This run uses the IHP SG13G2 PDK with a modified .lib file. The gates' delay, capacitance and power values were changed, so the results differ from those of the original IHP SG13G2. The other PDK files (.lef, .gds, wire RC) are unchanged.

===== src/rtl/et_bitstream_gen.sv =====
// rtl/et_bitstream_gen.sv - early-termination correlated SC bitstream generator (shared don't-care mask)
module et_bitstream_gen #(
    parameter int W = 8,
    parameter int N = 2
) (
    input  logic             clk,
    input  logic             rst,
    input  logic             in_valid,
    output logic             in_ready,
    input  logic [W-1:0]     Bxs [N-1:0],
    input  logic [W-1:0]     S,
    output logic             out_valid,
    input  logic             out_ready,
    output logic [N-1:0]     bs,
    output logic             out_last,
    output logic [W:0]       len
);

    localparam int CW = $clog2(W + 1);
    localparam int IW = $clog2(W);

    typedef enum logic {
        IDLE,
        RUN
    } state_t;

    state_t          state;
    state_t          state_next;
    logic [W-1:0]    bx_r [N-1:0];
    logic [W-1:0]    m_r;
    logic [W-1:0]    cnt;
    logic [CW-1:0]   k_r;
    logic [CW-1:0]   k_in;
    logic [CW-1:0]   idx;
    logic [CW-1:0]   sel;
    logic [W-1:0]    r;
    logic            accept;
    logic            fire;
    logic            last_hit;

    // K = number of active (unmasked) positions in the incoming mask
    always_comb begin
        k_in = '0;
        for (int p = 0; p < W; p++) begin
            if (!S[p]) begin
                k_in = k_in + CW'(1);
            end
        end
    end

    always_comb begin
        state_next = state;
        in_ready   = 1'b0;
        out_valid  = 1'b0;
        case (state)
            IDLE: begin
                in_ready = 1'b1;
                if (in_valid) begin
                    state_next = RUN;
                end
            end
            RUN: begin
                out_valid = 1'b1;
                if (out_ready && last_hit) begin
                    state_next = IDLE;
                end
            end
            default: state_next = IDLE;
        endcase
    end

    assign accept   = in_valid & in_ready;
    assign fire     = out_valid & out_ready;
    assign last_hit = ({1'b0, cnt} == (len - (W+1)'(1)));
    assign out_last = (state == RUN) & last_hit;

    always_ff @(posedge clk) begin
        if (rst) begin
            state <= IDLE;
            cnt   <= '0;
            m_r   <= '0;
            k_r   <= '0;
            len   <= '0;
            for (int j = 0; j < N; j++) begin
                bx_r[j] <= '0;
            end
        end else begin
            state <= state_next;
            if (accept) begin
                for (int j = 0; j < N; j++) begin
                    bx_r[j] <= Bxs[j];
                end
                m_r <= S;
                k_r <= k_in;
                len <= (W+1)'(1) << k_in;
                cnt <= '0;
            end else if (fire) begin
                cnt <= last_hit ? '0 : cnt + W'(1);
            end
        end
    end

    // Van der Corput deposit: the i-th active position (from LSB) takes cnt[K-1-i],
    // so the counter LSB lands on the most significant active position.
    always_comb begin
        r   = '0;
        idx = '0;
        sel = '0;
        for (int p = 0; p < W; p++) begin
            if (!m_r[p]) begin
                sel  = k_r - CW'(1) - idx;
                r[p] = cnt[sel[IW-1:0]];
                idx  = idx + CW'(1);
            end
        end
    end

    always_comb begin
        for (int j = 0; j < N; j++) begin
            bs[j] = (bx_r[j] > r);
        end
    end

endmodule


===== config.mk =====
export PLATFORM = ihp-sg13g2
export DESIGN_NAME = et_bitstream_gen
export DESIGN_NICKNAME = d
export VERILOG_FILES = /design/src/rtl/et_bitstream_gen.sv
export SDC_FILE = /design/constraint.sdc
export NUM_CORES = 1
export LEC_CHECK = 0
export BUFFER_PORTS_ARGS = -buffer_cell sg13g2_buf_2
export CAP_MARGIN = 20
export CORE_ASPECT_RATIO = 1.1
export CORE_MARGIN = 22
export CORE_UTILIZATION = 40
export CTS_BUF_LIST = sg13g2_buf_4 sg13g2_buf_8
export DETAILED_ROUTE_END_ITERATION = 8
export LIB_FILES = /design/modified/sg13g2_stdcell_typ_1p20V_25C.lib
export PLACE_DENSITY = 0.63
export SYNTH_ARGS = -nofsm -noshare
export SYNTH_HDL_FRONTEND = slang
export SYNTH_SLANG_ARGS = --single-unit
export TNS_END_PERCENT = 1

===== constraint.sdc =====
create_clock -name clk -period 9.3 [get_ports clk]
set_clock_uncertainty 0.2 [all_clocks]
set_input_delay 0.93 -clock clk [delete_from_list [all_inputs] [get_ports clk]]
set_output_delay 0.93 -clock clk [all_outputs]
set_load 0.02 [all_outputs]

===== ihp-sg13g2_excerpts/config.mk =====
# Excerpt of ihp-sg13g2/config.mk
# The design's config.mk overrides what is set with ?=.
export DONT_USE_CELLS += \
sg13g2_lgcp_1 \
sg13g2_sighold \
sg13g2_slgcp_1 \
sg13g2_dfrbp_2
export IO_PLACER_V ?= Metal2
export IO_PLACER_H ?= Metal3
export CORE_MARGIN ?= 17.5
export PLACE_DENSITY ?= 0.65
export MIN_ROUTING_LAYER    ?= Metal2
export MAX_ROUTING_LAYER    ?= Metal5

===== ihp-sg13g2_excerpts/tech.lef =====
# Excerpt of ihp-sg13g2/lef/sg13g2_tech.lef
LAYER Metal2
  TYPE ROUTING ;
  DIRECTION VERTICAL ;
  PITCH 0.48 ;
  WIDTH 0.20 ;
END Metal2
LAYER Metal3
  TYPE ROUTING ;
  DIRECTION HORIZONTAL ;
  PITCH 0.42 ;
  WIDTH 0.20 ;
END Metal3
LAYER Metal4
  TYPE ROUTING ;
  DIRECTION VERTICAL ;
  PITCH 0.48 ;
  WIDTH 0.20 ;
END Metal4
LAYER Metal5
  TYPE ROUTING ;
  DIRECTION HORIZONTAL ;
  PITCH 0.42 ;
  WIDTH 0.20 ;
END Metal5
# Excerpt of ihp-sg13g2/lef/sg13g2_stdcell.lef
SITE CoreSite
  CLASS CORE ;
  SIZE 0.48 BY 3.78 ;
END CoreSite

===== ihp-sg13g2_excerpts/setRC.tcl =====
# Excerpt of ihp-sg13g2/setRC.tcl
# kohm/um and pF/um, for estimates until the routed wires are extracted.
set_layer_rc -layer Metal2 -resistance 2.53519E-03 -capacitance 1.69121E-04
set_layer_rc -layer Metal3 -resistance 1.54329E-03 -capacitance 1.82832E-04
set_layer_rc -layer Metal4 -resistance 6.31424E-04 -capacitance 1.66454E-04
set_layer_rc -layer Metal5 -resistance 6.84051E-04 -capacitance 8.57431E-05
set_wire_rc -signal -resistance 2.07259E-03 -capacitance 1.73072E-04
set_wire_rc -clock -resistance 2.48603E-03 -capacitance 1.44812E-04

===== ihp-sg13g2_excerpts/modified/cells.lib =====
/* Modified .lib (not the original IHP SG13G2 values) */
/* An excerpt, not the whole library; the values are the modified ones that the flow read. It holds,
   for a selection of cell families, the type with the most total area after synthesis of run 1.
   Some cells of the worst setup path after layout of run 1 are included. Some of that path's arcs
   have their delay table, with only the index points near the path's slews and loads. Of an arc's
   conditions, only those that set its delay on the path are kept. Further tables are examples, with
   their first few index points only. Other cells, attributes and tables are omitted. */
/* /design/modified/sg13g2_stdcell_typ_1p20V_25C.lib (modified) */
library (sg13g2_stdcell_typ_1p20V_25C) {
  delay_model : table_lookup;
  capacitive_load_unit (1,pf);
  leakage_power_unit : "1pW";
  time_unit : "1ns";
  voltage_unit : "1V";
  input_threshold_pct_fall : 50;
  input_threshold_pct_rise : 50;
  nom_voltage : 1.2;
  output_threshold_pct_fall : 50;
  output_threshold_pct_rise : 50;
  slew_lower_threshold_pct_fall : 20;
  slew_lower_threshold_pct_rise : 20;
  slew_upper_threshold_pct_fall : 80;
  slew_upper_threshold_pct_rise : 80;
  power_lut_template (POWER_7x7ds1) {
    variable_1 : input_transition_time;
    variable_2 : total_output_net_capacitance;
  }
  lu_table_template (TIMING_DELAY_7x7ds1) {
    variable_1 : input_net_transition;
    variable_2 : total_output_net_capacitance;
  }
  power_lut_template (passive_POWER_7x1ds1) {
    variable_1 : input_transition_time;
  }
  cell (sg13g2_a21oi_1) {
    area : 9.072;
    cell_leakage_power : 116.767;
    pin (Y) {
      direction : "output";
      function : "!((A1*A2)+B1)";
    }
    pin (A1) {
      direction : "input";
      capacitance : 0.0039181;
      rise_capacitance : 0.0038817;
      fall_capacitance : 0.0039545;
    }
    pin (A2) {
      direction : "input";
      capacitance : 0.00396434;
      rise_capacitance : 0.00402457;
      fall_capacitance : 0.00390411;
    }
    pin (B1) {
      direction : "input";
      capacitance : 0.00374178;
      rise_capacitance : 0.00383344;
      fall_capacitance : 0.00365013;
    }
  }
  cell (sg13g2_a221oi_1) {
    area : 14.5152;
    pin (Y) {
      direction : "output";
      function : "!((A1*A2)+(B1*B2)+C1)";
      timing () {
        related_pin : "A2";
        timing_sense : negative_unate;
        timing_type : combinational;
        when : "(A1 * !B1 * !B2 * !C1)";
        cell_fall (TIMING_DELAY_7x7ds1) {
          index_1 ("0.0966, 0.174, 0.3294");
          index_2 ("0.001, 0.0234, 0.039");
          values ( \
            "0.0875095, 0.190734, 0.255856", \
            "0.110953, 0.223814, 0.290844", \
            "0.146278, 0.279422, 0.353191" \
          );
        }
      }
    }
    pin (A1) {
      direction : "input";
      capacitance : 0.00385652;
      rise_capacitance : 0.00382362;
      fall_capacitance : 0.0038894;
    }
    pin (A2) {
      direction : "input";
      capacitance : 0.00390321;
      rise_capacitance : 0.00396599;
      fall_capacitance : 0.00384045;
    }
    pin (B1) {
      direction : "input";
      capacitance : 0.00380189;
      rise_capacitance : 0.00379107;
      fall_capacitance : 0.00381271;
    }
    pin (B2) {
      direction : "input";
      capacitance : 0.00392677;
      rise_capacitance : 0.00401082;
      fall_capacitance : 0.00384272;
    }
    pin (C1) {
      direction : "input";
      capacitance : 0.00371267;
      rise_capacitance : 0.00381338;
      fall_capacitance : 0.00361196;
    }
  }
  cell (sg13g2_and2_1) {
    area : 9.072;
    cell_leakage_power : 143.114;
    pin (X) {
      direction : "output";
      function : "(A*B)";
    }
    pin (A) {
      direction : "input";
      capacitance : 0.00348331;
      rise_capacitance : 0.00348579;
      fall_capacitance : 0.00348081;
    }
    pin (B) {
      direction : "input";
      capacitance : 0.00347448;
      rise_capacitance : 0.00354762;
      fall_capacitance : 0.00340135;
    }
  }
  cell (sg13g2_and3_1) {
    area : 12.7008;
    pin (X) {
      direction : "output";
      function : "(A*B*C)";
      timing () {
        related_pin : "C";
        timing_sense : positive_unate;
        timing_type : combinational;
        cell_fall (TIMING_DELAY_7x7ds1) {
          index_1 ("0.0966, 0.174");
          index_2 ("0.001, 0.0234, 0.039");
          values ( \
            "0.176461, 0.27388, 0.332093", \
            "0.219222, 0.318895, 0.377243" \
          );
        }
      }
    }
    pin (A) {
      direction : "input";
      capacitance : 0.00347394;
      rise_capacitance : 0.00346418;
      fall_capacitance : 0.00348368;
    }
    pin (B) {
      direction : "input";
      capacitance : 0.00344474;
      rise_capacitance : 0.00350245;
      fall_capacitance : 0.00338704;
    }
    pin (C) {
      direction : "input";
      capacitance : 0.0034558;
      rise_capacitance : 0.00352996;
      fall_capacitance : 0.00338164;
    }
  }
  cell (sg13g2_buf_1) {
    area : 7.2576;
    cell_leakage_power : 75.0156;
    pin (X) {
      direction : "output";
      function : "A";
    }
    pin (A) {
      direction : "input";
      capacitance : 0.00312348;
      rise_capacitance : 0.00316397;
      fall_capacitance : 0.00308299;
    }
  }
  cell (sg13g2_buf_2) {
    area : 9.072;
    pin (X) {
      direction : "output";
      function : "A";
      timing () {
        related_pin : "A";
        timing_sense : positive_unate;
        timing_type : combinational;
        cell_fall (TIMING_DELAY_7x7ds1) {
          index_1 ("0.0186, 0.0966, 0.174");
          index_2 ("0.001, 0.0468");
          values ( \
            "0.0860773, 0.172821", \
            "0.137233, 0.22581", \
            "0.170867, 0.262129" \
          );
        }
      }
    }
    pin (A) {
      direction : "input";
      capacitance : 0.00361458;
      rise_capacitance : 0.00367494;
      fall_capacitance : 0.00355422;
    }
  }
  cell (sg13g2_dfrbpq_1) {
    area : 48.9888;
    cell_leakage_power : 484.99;
    pin (Q) {
      direction : "output";
      function : "IQ";
      timing () {
        related_pin : "CLK";
        timing_sense : non_unate;
        timing_type : rising_edge;
        cell_rise (TIMING_DELAY_7x7ds1) {
          index_1 ("0.0186, 0.0966");
          index_2 ("0.001, 0.0234");
          values ( \
            "0.225089, 0.319041", \
            "0.279192, 0.373971" \
          );
        }
      }
    }
    pin (CLK) {
      direction : "input";
      capacitance : 0.00288047;
      rise_capacitance : 0.00308812;
      fall_capacitance : 0.0026382;
      internal_power () {
        rise_power (passive_POWER_7x1ds1) {
          index_1 ("0.0186, 0.0966, 0.174");
          values ( \
            "0.00817463, 0.00788877, 0.00790831" \
          );
        }
      }
    }
    pin (D) {
      direction : "input";
      capacitance : 0.0014764;
      rise_capacitance : 0.00146591;
      fall_capacitance : 0.00148691;
    }
    pin (RESET_B) {
      direction : "input";
      capacitance : 0.00529013;
      rise_capacitance : 0.00530045;
      fall_capacitance : 0.00528152;
    }
    ff (IQ,IQN) {
      clear : "RESET_B'";
      clocked_on : "CLK";
      next_state : "D";
    }
  }
  cell (sg13g2_inv_1) {
    area : 5.4432;
    cell_leakage_power : 33.3917;
    pin (Y) {
      direction : "output";
      function : "!(A)";
      timing () {
        related_pin : "A";
        timing_sense : negative_unate;
        timing_type : combinational;
        cell_rise (TIMING_DELAY_7x7ds1) {
          index_1 ("0.0186, 0.0966, 0.174");
          index_2 ("0.001, 0.0234");
          values ( \
            "0.0335205, 0.138382", \
            "0.0649284, 0.207628", \
            "0.0806187, 0.262479" \
          );
        }
      }
    }
    pin (A) {
      direction : "input";
      capacitance : 0.00344094;
      rise_capacitance : 0.00350304;
      fall_capacitance : 0.00337885;
    }
  }
  cell (sg13g2_mux2_1) {
    area : 18.144;
    cell_leakage_power : 273.436;
    pin (X) {
      direction : "output";
      function : "(!S*A0)+(S*A1)";
      timing () {
        related_pin : "S";
        timing_sense : negative_unate;
        timing_type : combinational;
        when : "(A0 * !A1)";
        cell_fall (TIMING_DELAY_7x7ds1) {
          index_1 ("0.0966, 0.174, 0.3294");
          index_2 ("0.001, 0.0234, 0.039");
          values ( \
            "0.242509, 0.335576, 0.386687", \
            "0.272505, 0.365406, 0.416727", \
            "0.315533, 0.408566, 0.459746" \
          );
        }
      }
      internal_power () {
        related_pin : "S";
        rise_power (POWER_7x7ds1) {
          index_1 ("0.0186, 0.0966, 0.174");
          index_2 ("0.001, 0.0234");
          values ( \
            "0.00653527, 0.00680931", \
            "0.00646951, 0.00672965", \
            "0.00644705, 0.00665621" \
          );
        }
      }
    }
    pin (A0) {
      direction : "input";
      capacitance : 0.00294738;
      rise_capacitance : 0.00299239;
      fall_capacitance : 0.00290236;
    }
    pin (A1) {
      direction : "input";
      capacitance : 0.00305769;
      rise_capacitance : 0.00310251;
      fall_capacitance : 0.00301286;
    }
    pin (S) {
      direction : "input";
      capacitance : 0.00535333;
      rise_capacitance : 0.00540239;
      fall_capacitance : 0.00530427;
    }
  }
  cell (sg13g2_nand2_1) {
    area : 7.2576;
    cell_leakage_power : 67.4338;
    pin (Y) {
      direction : "output";
      function : "!(A*B)";
      timing () {
        related_pin : "A";
        timing_sense : negative_unate;
        timing_type : combinational;
        cell_rise (TIMING_DELAY_7x7ds1) {
          index_1 ("0.0186, 0.0966, 0.174");
          index_2 ("0.001, 0.0234, 0.039");
          values ( \
            "0.0211277, 0.0807801, 0.120989", \
            "0.0406462, 0.120447, 0.162091", \
            "0.0503867, 0.151876, 0.198494" \
          );
        }
      }
    }
    pin (A) {
      direction : "input";
      capacitance : 0.00323224;
      rise_capacitance : 0.00327896;
      fall_capacitance : 0.00318553;
    }
    pin (B) {
      direction : "input";
      capacitance : 0.00333549;
      rise_capacitance : 0.00346755;
      fall_capacitance : 0.00320342;
    }
  }
  cell (sg13g2_nor2_1) {
    area : 7.2576;
    cell_leakage_power : 88.7281;
    pin (Y) {
      direction : "output";
      function : "!(A+B)";
    }
    pin (A) {
      direction : "input";
      capacitance : 0.00288865;
      rise_capacitance : 0.00286157;
      fall_capacitance : 0.00291572;
    }
    pin (B) {
      direction : "input";
      capacitance : 0.00277311;
      rise_capacitance : 0.00284313;
      fall_capacitance : 0.00270307;
    }
  }
  cell (sg13g2_nor2_2) {
    area : 10.8864;
    pin (Y) {
      direction : "output";
      function : "!(A+B)";
      timing () {
        related_pin : "B";
        timing_sense : negative_unate;
        timing_type : combinational;
        cell_rise (TIMING_DELAY_7x7ds1) {
          index_1 ("0.0186, 0.0966");
          index_2 ("0.0234, 0.039");
          values ( \
            "0.132092, 0.192817", \
            "0.177212, 0.2393" \
          );
        }
      }
    }
    pin (A) {
      direction : "input";
      capacitance : 0.00551315;
      rise_capacitance : 0.00546972;
      fall_capacitance : 0.00555659;
    }
    pin (B) {
      direction : "input";
      capacitance : 0.0053241;
      rise_capacitance : 0.00546356;
      fall_capacitance : 0.00518463;
    }
  }
  cell (sg13g2_o21ai_1) {
    area : 9.072;
    cell_leakage_power : 103.845;
    pin (Y) {
      direction : "output";
      function : "!((A1+A2)*B1)";
      timing () {
        related_pin : "A1";
        timing_sense : negative_unate;
        timing_type : combinational;
        cell_rise (TIMING_DELAY_7x7ds1) {
          index_1 ("0.0186, 0.0966");
          index_2 ("0.001, 0.0234, 0.039");
          values ( \
            "0.0962518, 0.322023, 0.476617", \
            "0.137302, 0.368686, 0.523688" \
          );
        }
      }
    }
    pin (A1) {
      direction : "input";
      capacitance : 0.00320297;
      rise_capacitance : 0.00329097;
      fall_capacitance : 0.00311497;
    }
    pin (A2) {
      direction : "input";
      capacitance : 0.00317357;
      rise_capacitance : 0.00335116;
      fall_capacitance : 0.00299598;
    }
    pin (B1) {
      direction : "input";
      capacitance : 0.00304915;
      rise_capacitance : 0.00313464;
      fall_capacitance : 0.00296366;
    }
  }
  cell (sg13g2_or2_1) {
    area : 9.072;
    cell_leakage_power : 64.3412;
    pin (X) {
      direction : "output";
      function : "(A+B)";
    }
    pin (A) {
      direction : "input";
      capacitance : 0.00234531;
      rise_capacitance : 0.00233634;
      fall_capacitance : 0.00235428;
    }
    pin (B) {
      direction : "input";
      capacitance : 0.00218226;
      rise_capacitance : 0.00223151;
      fall_capacitance : 0.00213301;
    }
  }
  cell (sg13g2_or4_1) {
    area : 14.5152;
    pin (X) {
      direction : "output";
      function : "(A+B+C+D)";
      timing () {
        related_pin : "A";
        timing_sense : positive_unate;
        timing_type : combinational;
        cell_fall (TIMING_DELAY_7x7ds1) {
          index_1 ("0.0966, 0.174");
          index_2 ("0.001, 0.0234");
          values ( \
            "0.333641, 0.470146", \
            "0.363296, 0.500784" \
          );
        }
      }
    }
    pin (A) {
      direction : "input";
      capacitance : 0.00245846;
      rise_capacitance : 0.00247097;
      fall_capacitance : 0.00244595;
    }
    pin (B) {
      direction : "input";
      capacitance : 0.00237229;
      rise_capacitance : 0.00240564;
      fall_capacitance : 0.00233896;
    }
    pin (C) {
      direction : "input";
      capacitance : 0.00234117;
      rise_capacitance : 0.0023896;
      fall_capacitance : 0.00229275;
    }
    pin (D) {
      direction : "input";
      capacitance : 0.00226318;
      rise_capacitance : 0.00236224;
      fall_capacitance : 0.00216411;
    }
  }
  cell (sg13g2_tiehi) {
    area : 7.2576;
    cell_leakage_power : 58.0661;
    pin (L_HI) {
      direction : "output";
      function : "1";
    }
  }
  cell (sg13g2_xnor2_1) {
    area : 14.5152;
    cell_leakage_power : 218.139;
    pin (Y) {
      direction : "output";
      function : "!(A^B)";
      internal_power () {
        related_pin : "B";
        rise_power (POWER_7x7ds1) {
          index_1 ("0.0186, 0.0966");
          index_2 ("0.001, 0.0234");
          values ( \
            "0.00628418, 0.00625806", \
            "0.0060178, 0.00614234" \
          );
        }
      }
    }
    pin (A) {
      direction : "input";
      capacitance : 0.00635262;
      rise_capacitance : 0.00639013;
      fall_capacitance : 0.00631512;
    }
    pin (B) {
      direction : "input";
      capacitance : 0.00574979;
      rise_capacitance : 0.00577386;
      fall_capacitance : 0.00572572;
    }
  }
  cell (sg13g2_xor2_1) {
    area : 14.5152;
    pin (X) {
      direction : "output";
      function : "(A^B)";
      timing () {
        related_pin : "A";
        timing_sense : positive_unate;
        timing_type : combinational;
        when : "!B";
        cell_rise (TIMING_DELAY_7x7ds1) {
          index_1 ("0.0966, 0.174, 0.3294");
          index_2 ("0.001, 0.0234");
          values ( \
            "0.128268, 0.285358", \
            "0.157662, 0.314006", \
            "0.200994, 0.356479" \
          );
        }
      }
    }
    pin (A) {
      direction : "input";
      capacitance : 0.00649216;
      rise_capacitance : 0.00656942;
      fall_capacitance : 0.00641487;
    }
    pin (B) {
      direction : "input";
      capacitance : 0.00580324;
      rise_capacitance : 0.00589495;
      fall_capacitance : 0.00571153;
    }
  }
}

The following results are with the modified .lib, not the original.
The excerpt's cells in the synthesized netlist of run 1:

Cells by type
* dfrbpq_1: number 45, total area 2204.5 sq um
* xnor2_1: number 38, total area 551.6 sq um
* mux2_1: number 28, total area 508.0 sq um
* a21oi_1: number 45, total area 408.2 sq um
* o21ai_1: number 42, total area 381.0 sq um
* nand2_1: number 52, total area 377.4 sq um
* nor2_1: number 49, total area 355.6 sq um
* buf_1: number 42, total area 304.8 sq um
* inv_1: number 52, total area 283.0 sq um
* a221oi_1: number 19, total area 275.8 sq um
* xor2_1: number 13, total area 188.7 sq um
* and2_1: number 16, total area 145.2 sq um
* or2_1: number 14, total area 127.0 sq um
* and3_1: number 9, total area 114.3 sq um
* buf_2: number 8, total area 72.6 sq um
* or4_1: number 4, total area 58.1 sq um
* nor2_2: number 1, total area 10.9 sq um
* tiehi: number 1, total area 7.3 sq um
* types not in the excerpt (13): number 159, total area 1863.8 sq um
* all cells: number 637, total area 8237.8 sq um

Slew, load and delay along the final worst setup path of run 1:

Loads are pin plus wire capacitance. Wire resistance can move a delay away from a plain table lookup.

* path kind: reg-to-output
* clock arrival at the launching flip-flop: 0.2902 ns

Arcs
* dfrbpq_1: arc CLK->Q, transitions rise->rise, wire delay to the input 0.0000 ns, input transition 0.0475 ns, load capacitance 0.0212 pF, cell delay 0.3299 ns
* buf_1: arc A->X, transitions rise->rise, wire delay to the input 0.0001 ns, input transition 0.1341 ns, load capacitance 0.0365 pF, cell delay 0.2765 ns
* buf_1: arc A->X, transitions rise->rise, wire delay to the input 0.0002 ns, input transition 0.2179 ns, load capacitance 0.0424 pF, cell delay 0.3280 ns
* xor2_1: arc B->X, transitions rise->rise, wire delay to the input 0.0006 ns, input transition 0.2515 ns, load capacitance 0.0240 pF, cell delay 0.3276 ns
* xor2_1: arc A->X, transitions rise->rise, wire delay to the input 0.0003 ns, input transition 0.2712 ns, load capacitance 0.0119 pF, cell delay 0.2608 ns
* buf_1: arc A->X, transitions rise->rise, wire delay to the input 0.0001 ns, input transition 0.1691 ns, load capacitance 0.0436 pF, cell delay 0.3178 ns
* xnor2_1: arc B->Y, transitions rise->rise, wire delay to the input 0.0005 ns, input transition 0.2578 ns, load capacitance 0.0345 pF, cell delay 0.4138 ns
* a21oi_1: arc A2->Y, transitions rise->fall, wire delay to the input 0.0002 ns, input transition 0.3829 ns, load capacitance 0.0082 pF, cell delay 0.1708 ns
* and3_1: arc C->X, transitions fall->fall, wire delay to the input 0.0001 ns, input transition 0.1067 ns, load capacitance 0.0034 pF, cell delay 0.1923 ns
* or4_1: arc B->X, transitions fall->fall, wire delay to the input 0.0000 ns, input transition 0.0530 ns, load capacitance 0.0064 pF, cell delay 0.3359 ns
* xor2_1: arc B->X, transitions fall->rise, wire delay to the input 0.0000 ns, input transition 0.0812 ns, load capacitance 0.0084 pF, cell delay 0.1376 ns
* mux2_1: arc S->X, transitions rise->fall, wire delay to the input 0.0001 ns, input transition 0.1176 ns, load capacitance 0.0116 pF, cell delay 0.2947 ns
* nor2_2: arc B->Y, transitions fall->rise, wire delay to the input 0.0002 ns, input transition 0.0837 ns, load capacitance 0.0377 pF, cell delay 0.2263 ns
* a221oi_1: arc A2->Y, transitions rise->fall, wire delay to the input 0.0002 ns, input transition 0.2270 ns, load capacitance 0.0046 pF, cell delay 0.1421 ns
* or4_1: arc A->X, transitions fall->fall, wire delay to the input 0.0001 ns, input transition 0.1048 ns, load capacitance 0.0050 pF, cell delay 0.3613 ns
* buf_2: arc A->X, transitions fall->fall, wire delay to the input 0.0000 ns, input transition 0.0745 ns, load capacitance 0.0236 pF, cell delay 0.1658 ns

* arrival time: 4.5746 ns
* data required time: 8.1700 ns
* path slack: 3.5954 ns

The following results are with the modified .lib, not the original.
==> results of run 1 <==
## flip-flops by register name (all words and copies together), names as in the netlist
signal	count
m_r	8
state	1
k_r	3
cnt	8
bx_r	16
len	9
## Yosys cell counts, drive strengths merged
library cell  count  area (sq um)
tiehi             1          7.26
nand2            52           377
a21oi            45           408
and3              9           114
or2              14           127
dfrbpq           45          2200
inv              52           283
xnor2            38           552
and2             16           145
nor2             50           367
buf              53           439
xor2             13           189
nor3             15           136
nand3            19           172
mux4              6           229
nand4            10           109
a21o             21           267
a221oi           19           276
nor2b            14           127
o21ai            42           381
nand3b            4          50.8
mux2             28           508
or4               4          58.1
a22oi            37           401
or3               6          76.2
nand2b           15           136
nor4              9          98.0
## cells by family after synthesis
family | after synthesis | synth area share
flip-flops | 45 | 0.268
XOR/XNOR | 51 | 0.0899
AND/OR/NAND/NOR | 237 | 0.254
multiplexers | 34 | 0.0894
buffers and inverters | 105 | 0.0877
AO/OA/AOI/OAI | 164 | 0.210
other | 1 | 0.000881
## power by group
part           switching (uW)  internal, uW
Sequential               9.08           203
Combinational             140          88.4
Clock                    58.9          58.6
Total                     208           350
## final cells by class
cell class | count | share of cell area
timing repair buffer | 89 | 0.0794
multi-input combinational | 486 | 0.585
sequential | 45 | 0.243
inverter | 52 | 0.0312
clock inverter | 3 | 0.00180
tie | 45 | 0.0360
clock buffer | 9 | 0.0234
## worst max path at each step
stage                      start     to  cells past startpoint
after floorplan           m_r[3]  bs[1]                     13
after global placement    m_r[1]  bs[1]                     15
after detailed placement  m_r[1]  bs[1]                     15
after CTS                 m_r[1]  bs[1]                     15
after global routing      m_r[1]  bs[1]                     15
final                     m_r[1]  bs[1]                     15
## layer usage
metal,track usage,up-vias,wire (um)
Metal2,0.186,2148,9790
Metal1,-,2395,-
Metal4,0,4,779
Metal3,0.100,166,7500
Metal5,0,-,6
## critical path: stages, from the launching register on
cell	delay (ns)
dfrbpq_1	0.33
buf_1	0.28
buf_1	0.33
xor2_1	0.33
xor2_1	0.26
buf_1	0.32
xnor2_1	0.41
a21oi_1	0.17
and3_1	0.19
or4_1	0.34
xor2_1	0.14
mux2_1	0.29
nor2_2	0.23
a221oi_1	0.14
or4_1	0.36
buf_2	0.17
## per-stage QoR
step,area [sq um],hold slack (ns),power [uW],utilization,instances
after floorplan,8560,0.216,391,-,681
final,9070,0.249,559,0.451,729
after detailed placement,8840,0.236,441,0.440,717
after global routing,9070,0.277,591,0.451,729
after global placement,8840,0.230,435,0.440,717
after CTS,9070,0.253,559,0.451,729
==> run metrics, run 1 <==
status finished clean; Cell variety after synth 31; HPWL after DPL 14,500 um; CP Max Fanout 8; relative slew slack 0.643; # DRC 0; IR Drop Worst-Case VDD 0.958 mV; num rows 39; HP Class flip-flop to flip-flop; Layout Nets 756; Critical Path End Type output port; CTS tree built; Via-to-Cell Ratio 6.47; Gate Count Post-Synth 637; LEAKAGE 0.709 uW; Cell Area, Synth 8240 sq um; Inserted Clock Buffers 9; TritonCTS Sinks 45; Clock Tree Buf Depth 2; I/O pin cnt 42; CTS root buffer buf_8; max-fanout violation count 0; Worst EP required 8.17 ns; Worst Hold Path Cells 2; vias in the first global route 4,486; RR Startpoint len[1]; Worst-Skew Late Latency 0.29 ns; Ys Warns 1; Iteration-0 DRC Markers 268; r2r worst-path depth 10; Well Taps 0; fillcell total 1,270; kind of critical path flip-flop to output port; number of diodes 0; H-tree levels 3; grt ovf 0; pwr dens 61.6 nW/um^2; GR Util All Layers 0.0690; post-layout minimum cycle time 5.70 ns; cts repair resizes 0; area of the multi-input gates 5310 sq um; setup_tns 0 ns; per-cell routed wire length 24.8 um; DR pass1 iterations 5; first-pass GRT wire length 28,900 um; Final Worst Setup Slack 3.60 ns; post-synthesis sequential area ratio 0.268; routed wire length 18,100 um; Setup Buffers After CTS 0; Tcrit/Tclk final 0.613; Fmax 0.175 GHz; storage element area 2200 sq um; x dimension of the die 181 um; Reg2Reg Capture Point cnt[5]; Worst-Margin Slew 0.896 ns; most common cell after layout, fill and taps aside inv_1; Initial Utilization 0.410; ANT nets after route 0; final slew viol count 0; Post-Place Setup Slack 3.92 ns; GPL Wtd Cong 0.518; register-to-register setup slack 6.59 ns; Startpoint Class flip-flop; Fin. Hold Viols 0; hold_buf cts 0; Seq cells post-synth 45; Avg Cell Area, Syn 12.9 sq um; commonest non-fill, non-tap cells in the layout inv_1, nand2_1, nor2_1; Core ar. 20,100 sq um; Worst-path clk slew 0.05 ns; Hold Path End len[4]; fraction of layout cells with a size suffix above 1 0.0700; P&R area growth vs syn 10.1%; Die Y 195 um; IO Port Bufs 41; data arrival time of the critical path 4.57 ns; hold path startpoint len[4]; vias 4,713; Max-Cap Viols 0; die area 35,200 sq um; initial antenna violation count 0; RSZ-0062 raised after global routing false; final setup fails 0; largest net degree at the start of global routing 9
(Power assumes the default switching activity.)
==> run 2, diff against run 1 <==
==> constraint.sdc (replaced) <==
create_clock -name clk -period 5.4 [get_ports clk]
set_clock_uncertainty 0.2 [all_clocks]
set_input_delay 0.54 -clock clk [delete_from_list [all_inputs] [get_ports clk]]
set_output_delay 0.54 -clock clk [all_outputs]
set_load 0.02 [all_outputs]
The following results are with the modified .lib, not the original.
==> run 2 against run 1 <==
  * Combinational power up 75%
  * Register-to-register slack worse by 3.9 ns
  * Sequential share of layout area is essentially flat
  * Global-route usage up 0.12 points
  * Non-clock buffer count increased by 1
  * Sequential power increased by 72%
  * Critical path depth down 2
  * First-iteration DRC count is 15% higher
  * Via count rose by 0.47%
  * Cell count rose by 0.14%
==> run metrics, run 2 (same netlist as run 1, synthesis figures left out) <==
status finished clean; Layout Nets 757 (+0.13%); HPWL after DPL 15,100 um (+4.0%); per-cell routed wire length 25.4 um (+2.4%); ANT nets after route 0 (unchanged); Hold Worst Slack 0.250 ns (+0.000700 ns); Clock Tree Buf Depth 2 (unchanged); Worst EP required 4.66 ns (-3.51 ns); largest net degree at the start of global routing 9 (unchanged); CTS tree built; HP Class flip-flop to flip-flop; x dimension of the die 181 um (unchanged); Post-Place Setup Slack 0.838 ns (-3.09 ns); Worst-Skew Late Latency 0.29 ns (about the same); critical path's slowest cell mux4_1; CTS root buffer buf_8; initial antenna violation count 0 (unchanged); TritonCTS Sinks 45 (unchanged); Well Taps 0 (unchanged); Die Y 195 um (unchanged); fillcell total 1,270 (unchanged); hold_buf cts 0 (unchanged); RSZ-0062 raised after global routing false; Tcrit/Tclk final 0.919; # DRC 0 (unchanged); relative slew slack 0.651 (+0.00796); DR pass1 iterations 4 (-1); I/O pin cnt 42 (unchanged); P_sw 365 uW (+76%); max-fanout violation count 0 (unchanged); Pint 603 uW (+72%); sequential share of power 0.376 (-0.004); max incr delay on CP 0.42 ns (about the same); Fin. Hold Viols 0 (unchanged); grt ovf 0 (unchanged); die area 35,200 sq um (unchanged); cts repair resizes 0 (unchanged); CP Max Fanout 8 (unchanged); GR Util All Layers 0.0702 (+0.00119); Switching Share 0.377 (+0.00457); final setup fails 0 (unchanged); Setup Buffers After CTS 0 (unchanged); Initial Utilization 0.410 (unchanged); Max-Cap Viols 0 (unchanged); Via-to-Cell Ratio 6.49 (+0.33%); Final Worst Setup Slack 0.437 ns (-3.16 ns); worst path cell trace buf_1, xor2_1, xor2_1, buf_1, mux2_1, nand2_1, xnor2_1, mux4_1, mux2_1, nor2_2, a221oi_1, or4_1, buf_2; kind of critical path flip-flop to output port; Comb pwr share 0.413 (+0.004); first-pass GRT wire length 29,200 um (+1.3%); vias in the first global route 4,492 (+0.13%); most common cell after layout, fill and taps aside inv_1; routed wire length 18,500 um (+2.5%); Largest register FFs 16 (unchanged); Worst-Margin Slew 0.876 ns (-0.0200 ns); Startpoint Class flip-flop; number of diodes 0 (unchanged); IO Port Bufs 41 (unchanged); Metal3 WL 7460 um (-0.52%); clock power share 0.210 (about the same); pwr dens 107 nW/um^2 (+73%); routed wl Metal4 975 um (+25%); H-tree levels 3 (unchanged); P&R area growth vs syn 10.2%; Worst-path clk slew 0.05 ns (about the same); Most flops, register bx_r; Largest regs bx_r x16, len x9; setup_tns 0 ns (unchanged); Iteration-0 DRC Markers 307 (+15%); Core ar. 20,100 sq um (unchanged); num rows 39 (unchanged); data arrival time of the critical path 4.22 ns (-0.35 ns); Inserted Clock Buffers 9 (unchanged); LEAKAGE 0.709 uW (about the same); vias 4,735 (+0.47%); IR Drop Worst-Case VDD 1.69 mV (+76%); fraction of layout cells with a size suffix above 1 0.0712 (+0.00127); commonest non-fill, non-tap cells in the layout inv_1, nand2_1, nor2_1; post-layout minimum cycle time 4.96 ns; final slew viol count 0 (unchanged); WL Metal2 10,100 um (+3.0%); GPL Wtd Cong 0.521 (+0.71%); Critical Path End Type output port; Fmax 0.202 GHz; PnR Total Power 970 uW (+73%)
## run 2: changes by cell type in the layout (fill, tap and decap cells not counted), sizes merged
cell	previous run	this run
buf	98	99
## run 2: path summary, 6_finish.rpt
kind,from,end,slack (ns),depth (start not counted)
max,m_r[0],bs[1],0.44,13
min,len[4],len[4],0.25,2
max reg2reg,len[1],cnt[4],2.64,10
min reg2reg,len[4],len[4],0.25,2
## run 2: critical path, delay by kind of cell, from the launching register on
family,cells,cell delay [ns]
mux,3,1.03
compound gates,1,0.14
flops,1,0.39
buf+inv,3,0.74
xor+xnor,3,0.90
simple gates,3,0.70
## run 2: stage by stage
stage / std cells / utilization / instance area (sq um)
floorplan: 681 / - / 8560
global placement: 718 / 0.440 / 8850
detailed placement: 718 / 0.440 / 8850
CTS: 730 / 0.452 / 9080
global route: 730 / 0.452 / 9080
finish: 730 / 0.452 / 9080
## run 2: power groups by stage
stage	Clock, uW	Combinational, uW	Sequential [uW]
3_3_place_gp	0	382	369
5_1_grt	220	436	366
2_1_floorplan	0	309	365
6_report	204	401	365
3_5_place_dp	0	395	369
4_1_cts	208	397	364
## run 2: layout make-up
type | count | area (sq um) | area share
clock inverters | 3 | 16.3 | 0.00180
flip-flops and latches | 45 | 2200 | 0.243
multi-input cells | 486 | 5310 | 0.584
tie cells | 45 | 327 | 0.0360
clock buffers | 9 | 212 | 0.0234
inverters | 52 | 283 | 0.0312
repair buffers | 90 | 729 | 0.0804
## run 2: per-layer routing
metal,track usage,part of all wire,vias to the layer above
Metal3,0.0990,0.40,171
Metal4,0.00443,0.053,4
Metal1,-,-,2400
Metal2,0.188,0.54,2160
Metal5,0,0.00043,-
==> run 3, diff against run 2 <==
==> constraint.sdc (replaced) <==
create_clock -name clk -period 4.6 [get_ports clk]
set_clock_uncertainty 0.2 [all_clocks]
set_input_delay 0.46 -clock clk [delete_from_list [all_inputs] [get_ports clk]]
set_output_delay 0.46 -clock clk [all_outputs]
set_load 0.02 [all_outputs]
The following results are with the modified .lib, not the original.
==> run 3 against run 2 <==
  * Combinational power is 19% higher
  * Cell area is 1.5% higher
  * Clock-buffer cell count stayed put
  * Sequential share of layout area is 0.34 points lower
  * Worst setup slack worse by 0.19 ns
  * Cell count is 1.9% higher
  * Die area stayed put
  * Non-clock buffer count is 14 higher
  * Global-route usage hardly changed
  * Hold slack worse by 0.068 ns
  * Via count is 0.51% lower
  * Utilization is 0.68 points higher
==> run metrics, run 3 (same netlist as run 1, synthesis figures left out) <==
Post-Place Setup Slack 0.354 ns (-0.484 ns); TritonCTS Sinks 45 (unchanged); post-layout minimum cycle time 4.35 ns; hold path startpoint rst; Initial Utilization 0.410 (unchanged); LEAKAGE 0.697 uW (-1.8%); P&R area growth vs syn 11.8%; worst path cell trace buf_2, buf_1, and3_1, or2_1, or3_1, and2_1, mux2_1, a22oi_1, nand3b_1, a21o_1, o21ai_1, a221oi_1, or4_1, buf_2; max-fanout violation count 0 (unchanged); GR Util All Layers 0.0702 (about the same); Worst-path clk slew 0.05 ns (about the same); DR pass1 iterations 5 (+1); HPWL after DPL 15,000 um (-0.49%); status finished clean; most common cell after layout, fill and taps aside inv_1; Core ar. 20,100 sq um (unchanged); # DRC 0 (unchanged); kind of critical path flip-flop to output port; Worst-Margin Slew 0.708 ns (-0.167 ns); Largest regs bx_r x16, len x9; CTS tree built; Tcrit/Tclk final 0.946; Layout Nets 771 (+1.8%); clock power share 0.202 (-0.008); final slew viol count 0 (unchanged); CP Buf/Inv Count 3 (unchanged); Iteration-0 DRC Markers 335 (+9.1%); P_sw 419 uW (+15%); Switching Share 0.369 (-0.00804); final setup fails 0 (unchanged); Most flops, register bx_r; num rows 39 (unchanged); vias in the first global route 4,469 (-0.51%); IO Port Bufs 41 (unchanged); fraction of layout cells with a size suffix above 1 0.0847 (+0.0134); critical path's slowest cell dfrbpq_2; per-cell routed wire length 24.7 um (-2.8%); initial antenna violation count 0 (unchanged); Inserted Clock Buffers 9 (unchanged); Crit path max-delay family simple AND/OR/NAND/NOR gates; first-pass GRT wire length 29,100 um (-0.37%); Max-Cap Viols 0 (unchanged); x dimension of the die 181 um (unchanged); IR Drop Worst-Case VDD 1.31 mV (-23%); CTS root buffer buf_8; Well Taps 0 (unchanged); routed wire length 18,400 um (-0.94%); Fin. Hold Viols 0 (unchanged); largest net degree at the start of global routing 9 (unchanged); Startpoint Class flip-flop; most used cell, CP buf_2; Comb pwr share 0.420 (+0.007); Fmax 0.230 GHz; Finished Layout Cells 744 (+1.9%); number of diodes 0 (unchanged); Largest register FFs 16 (unchanged); sequential share of power 0.378 (+0.002); Critical Path End Type output port; RR Startpoint len[1]; Pint 717 uW (+19%); Final Worst Setup Slack 0.247 ns (-0.191 ns); vias 4,711 (-0.51%); commonest non-fill, non-tap cells in the layout inv_1, buf_1, nand2_1; Via-to-Cell Ratio 6.33 (-2.4%); die area 35,200 sq um (unchanged); data arrival time of the critical path 3.69 ns (-0.53 ns); I/O pin cnt 42 (unchanged); ANT nets after route 0 (unchanged); Die Y 195 um (unchanged); pwr dens 123 nW/um^2 (+15%); H-tree levels 3 (unchanged); max incr delay on CP 0.35 ns (-0.07 ns); Clock Tree Buf Depth 2 (unchanged); PnR Total Power 1140 uW (+17%); Crit. Startpoint m_r[1]; placed cell count 723 (+0.70%); Hold Worst Slack 0.182 ns (-0.0679 ns); grt ovf 0 (unchanged); GPL Wtd Cong 0.541 (+3.8%); relative slew slack 0.717 (+0.0667); Worst-Skew Late Latency 0.29 ns (about the same); Worst EP required 3.94 ns (-0.72 ns); CP Max Fanout 8 (unchanged); HP Class input port to flip-flop
-- run 3: final cells by class --
| type | instances | area [sq um] |
|---|---|---|
| clock buffers | 9 | 212 |
| clock inverters | 3 | 16.3 |
| fillers | 1281 | 10900 |
| inverters | 52 | 283 |
| multi-input cells | 486 | 5320 |
| flip-flops and latches | 45 | 2210 |
| tie cells | 45 | 327 |
| repair buffers | 104 | 853 |
-- run 3: through the flow --
stage / setup TNS [ns] / instance area (sq um) / utilization
floorplan: 0 / 8560 / -
global placement: 0 / 8890 / 0.442
detailed placement: 0 / 8890 / 0.442
CTS: 0 / 9110 / 0.454
global route: -0.00443 / 9210 / 0.458
finish: 0 / 9210 / 0.458
-- run 3: worst reg2reg max path: stages, from the launching register on --
cell and delay [ns]:
dfrbpq_1 0.36, nor4_1 0.30, nor2b_1 0.28, nand2b_1 0.14
xnor2_1 0.14, o21ai_1 0.15, a21oi_1 0.10, or4_1 0.43
nor2b_1 0.16, nand2b_1 0.18, nor2_1 0.10
-- run 3: path summary, 6_finish.rpt --
path,endpoint,slack (ns),depth (start not counted)
worst max-delay path,bs[0],0.25,14
worst min-delay path,state,0.18,2
worst max register to register,cnt[4],1.87,10
worst min register to register,bx_r[0][13],0.26,2
-- run 3: routing by layer --
layer,vias up,wire length [um],track usage
Metal5,-,1,0
Metal4,2,1150,0.00392
Metal3,174,7380,0.100
Metal2,2105,9820,0.187
Metal1,2430,-,-
-- run 3: timing repair --
action / in CTS / in global routing
endpoints found under the setup margin: 0 / 2
setup buffers: 0 / 9
gates resized for setup: 0 / 7
hold buffers: 0 / 0
-- run 3: power by group through the flow --
stage	clock [uW]	combinational (uW)	sequential, uW
after floorplan	0	363	428
after global placement	0	450	434
after detailed placement	0	465	435
after CTS	236	467	429
after global routing	252	524	432
final	230	478	429
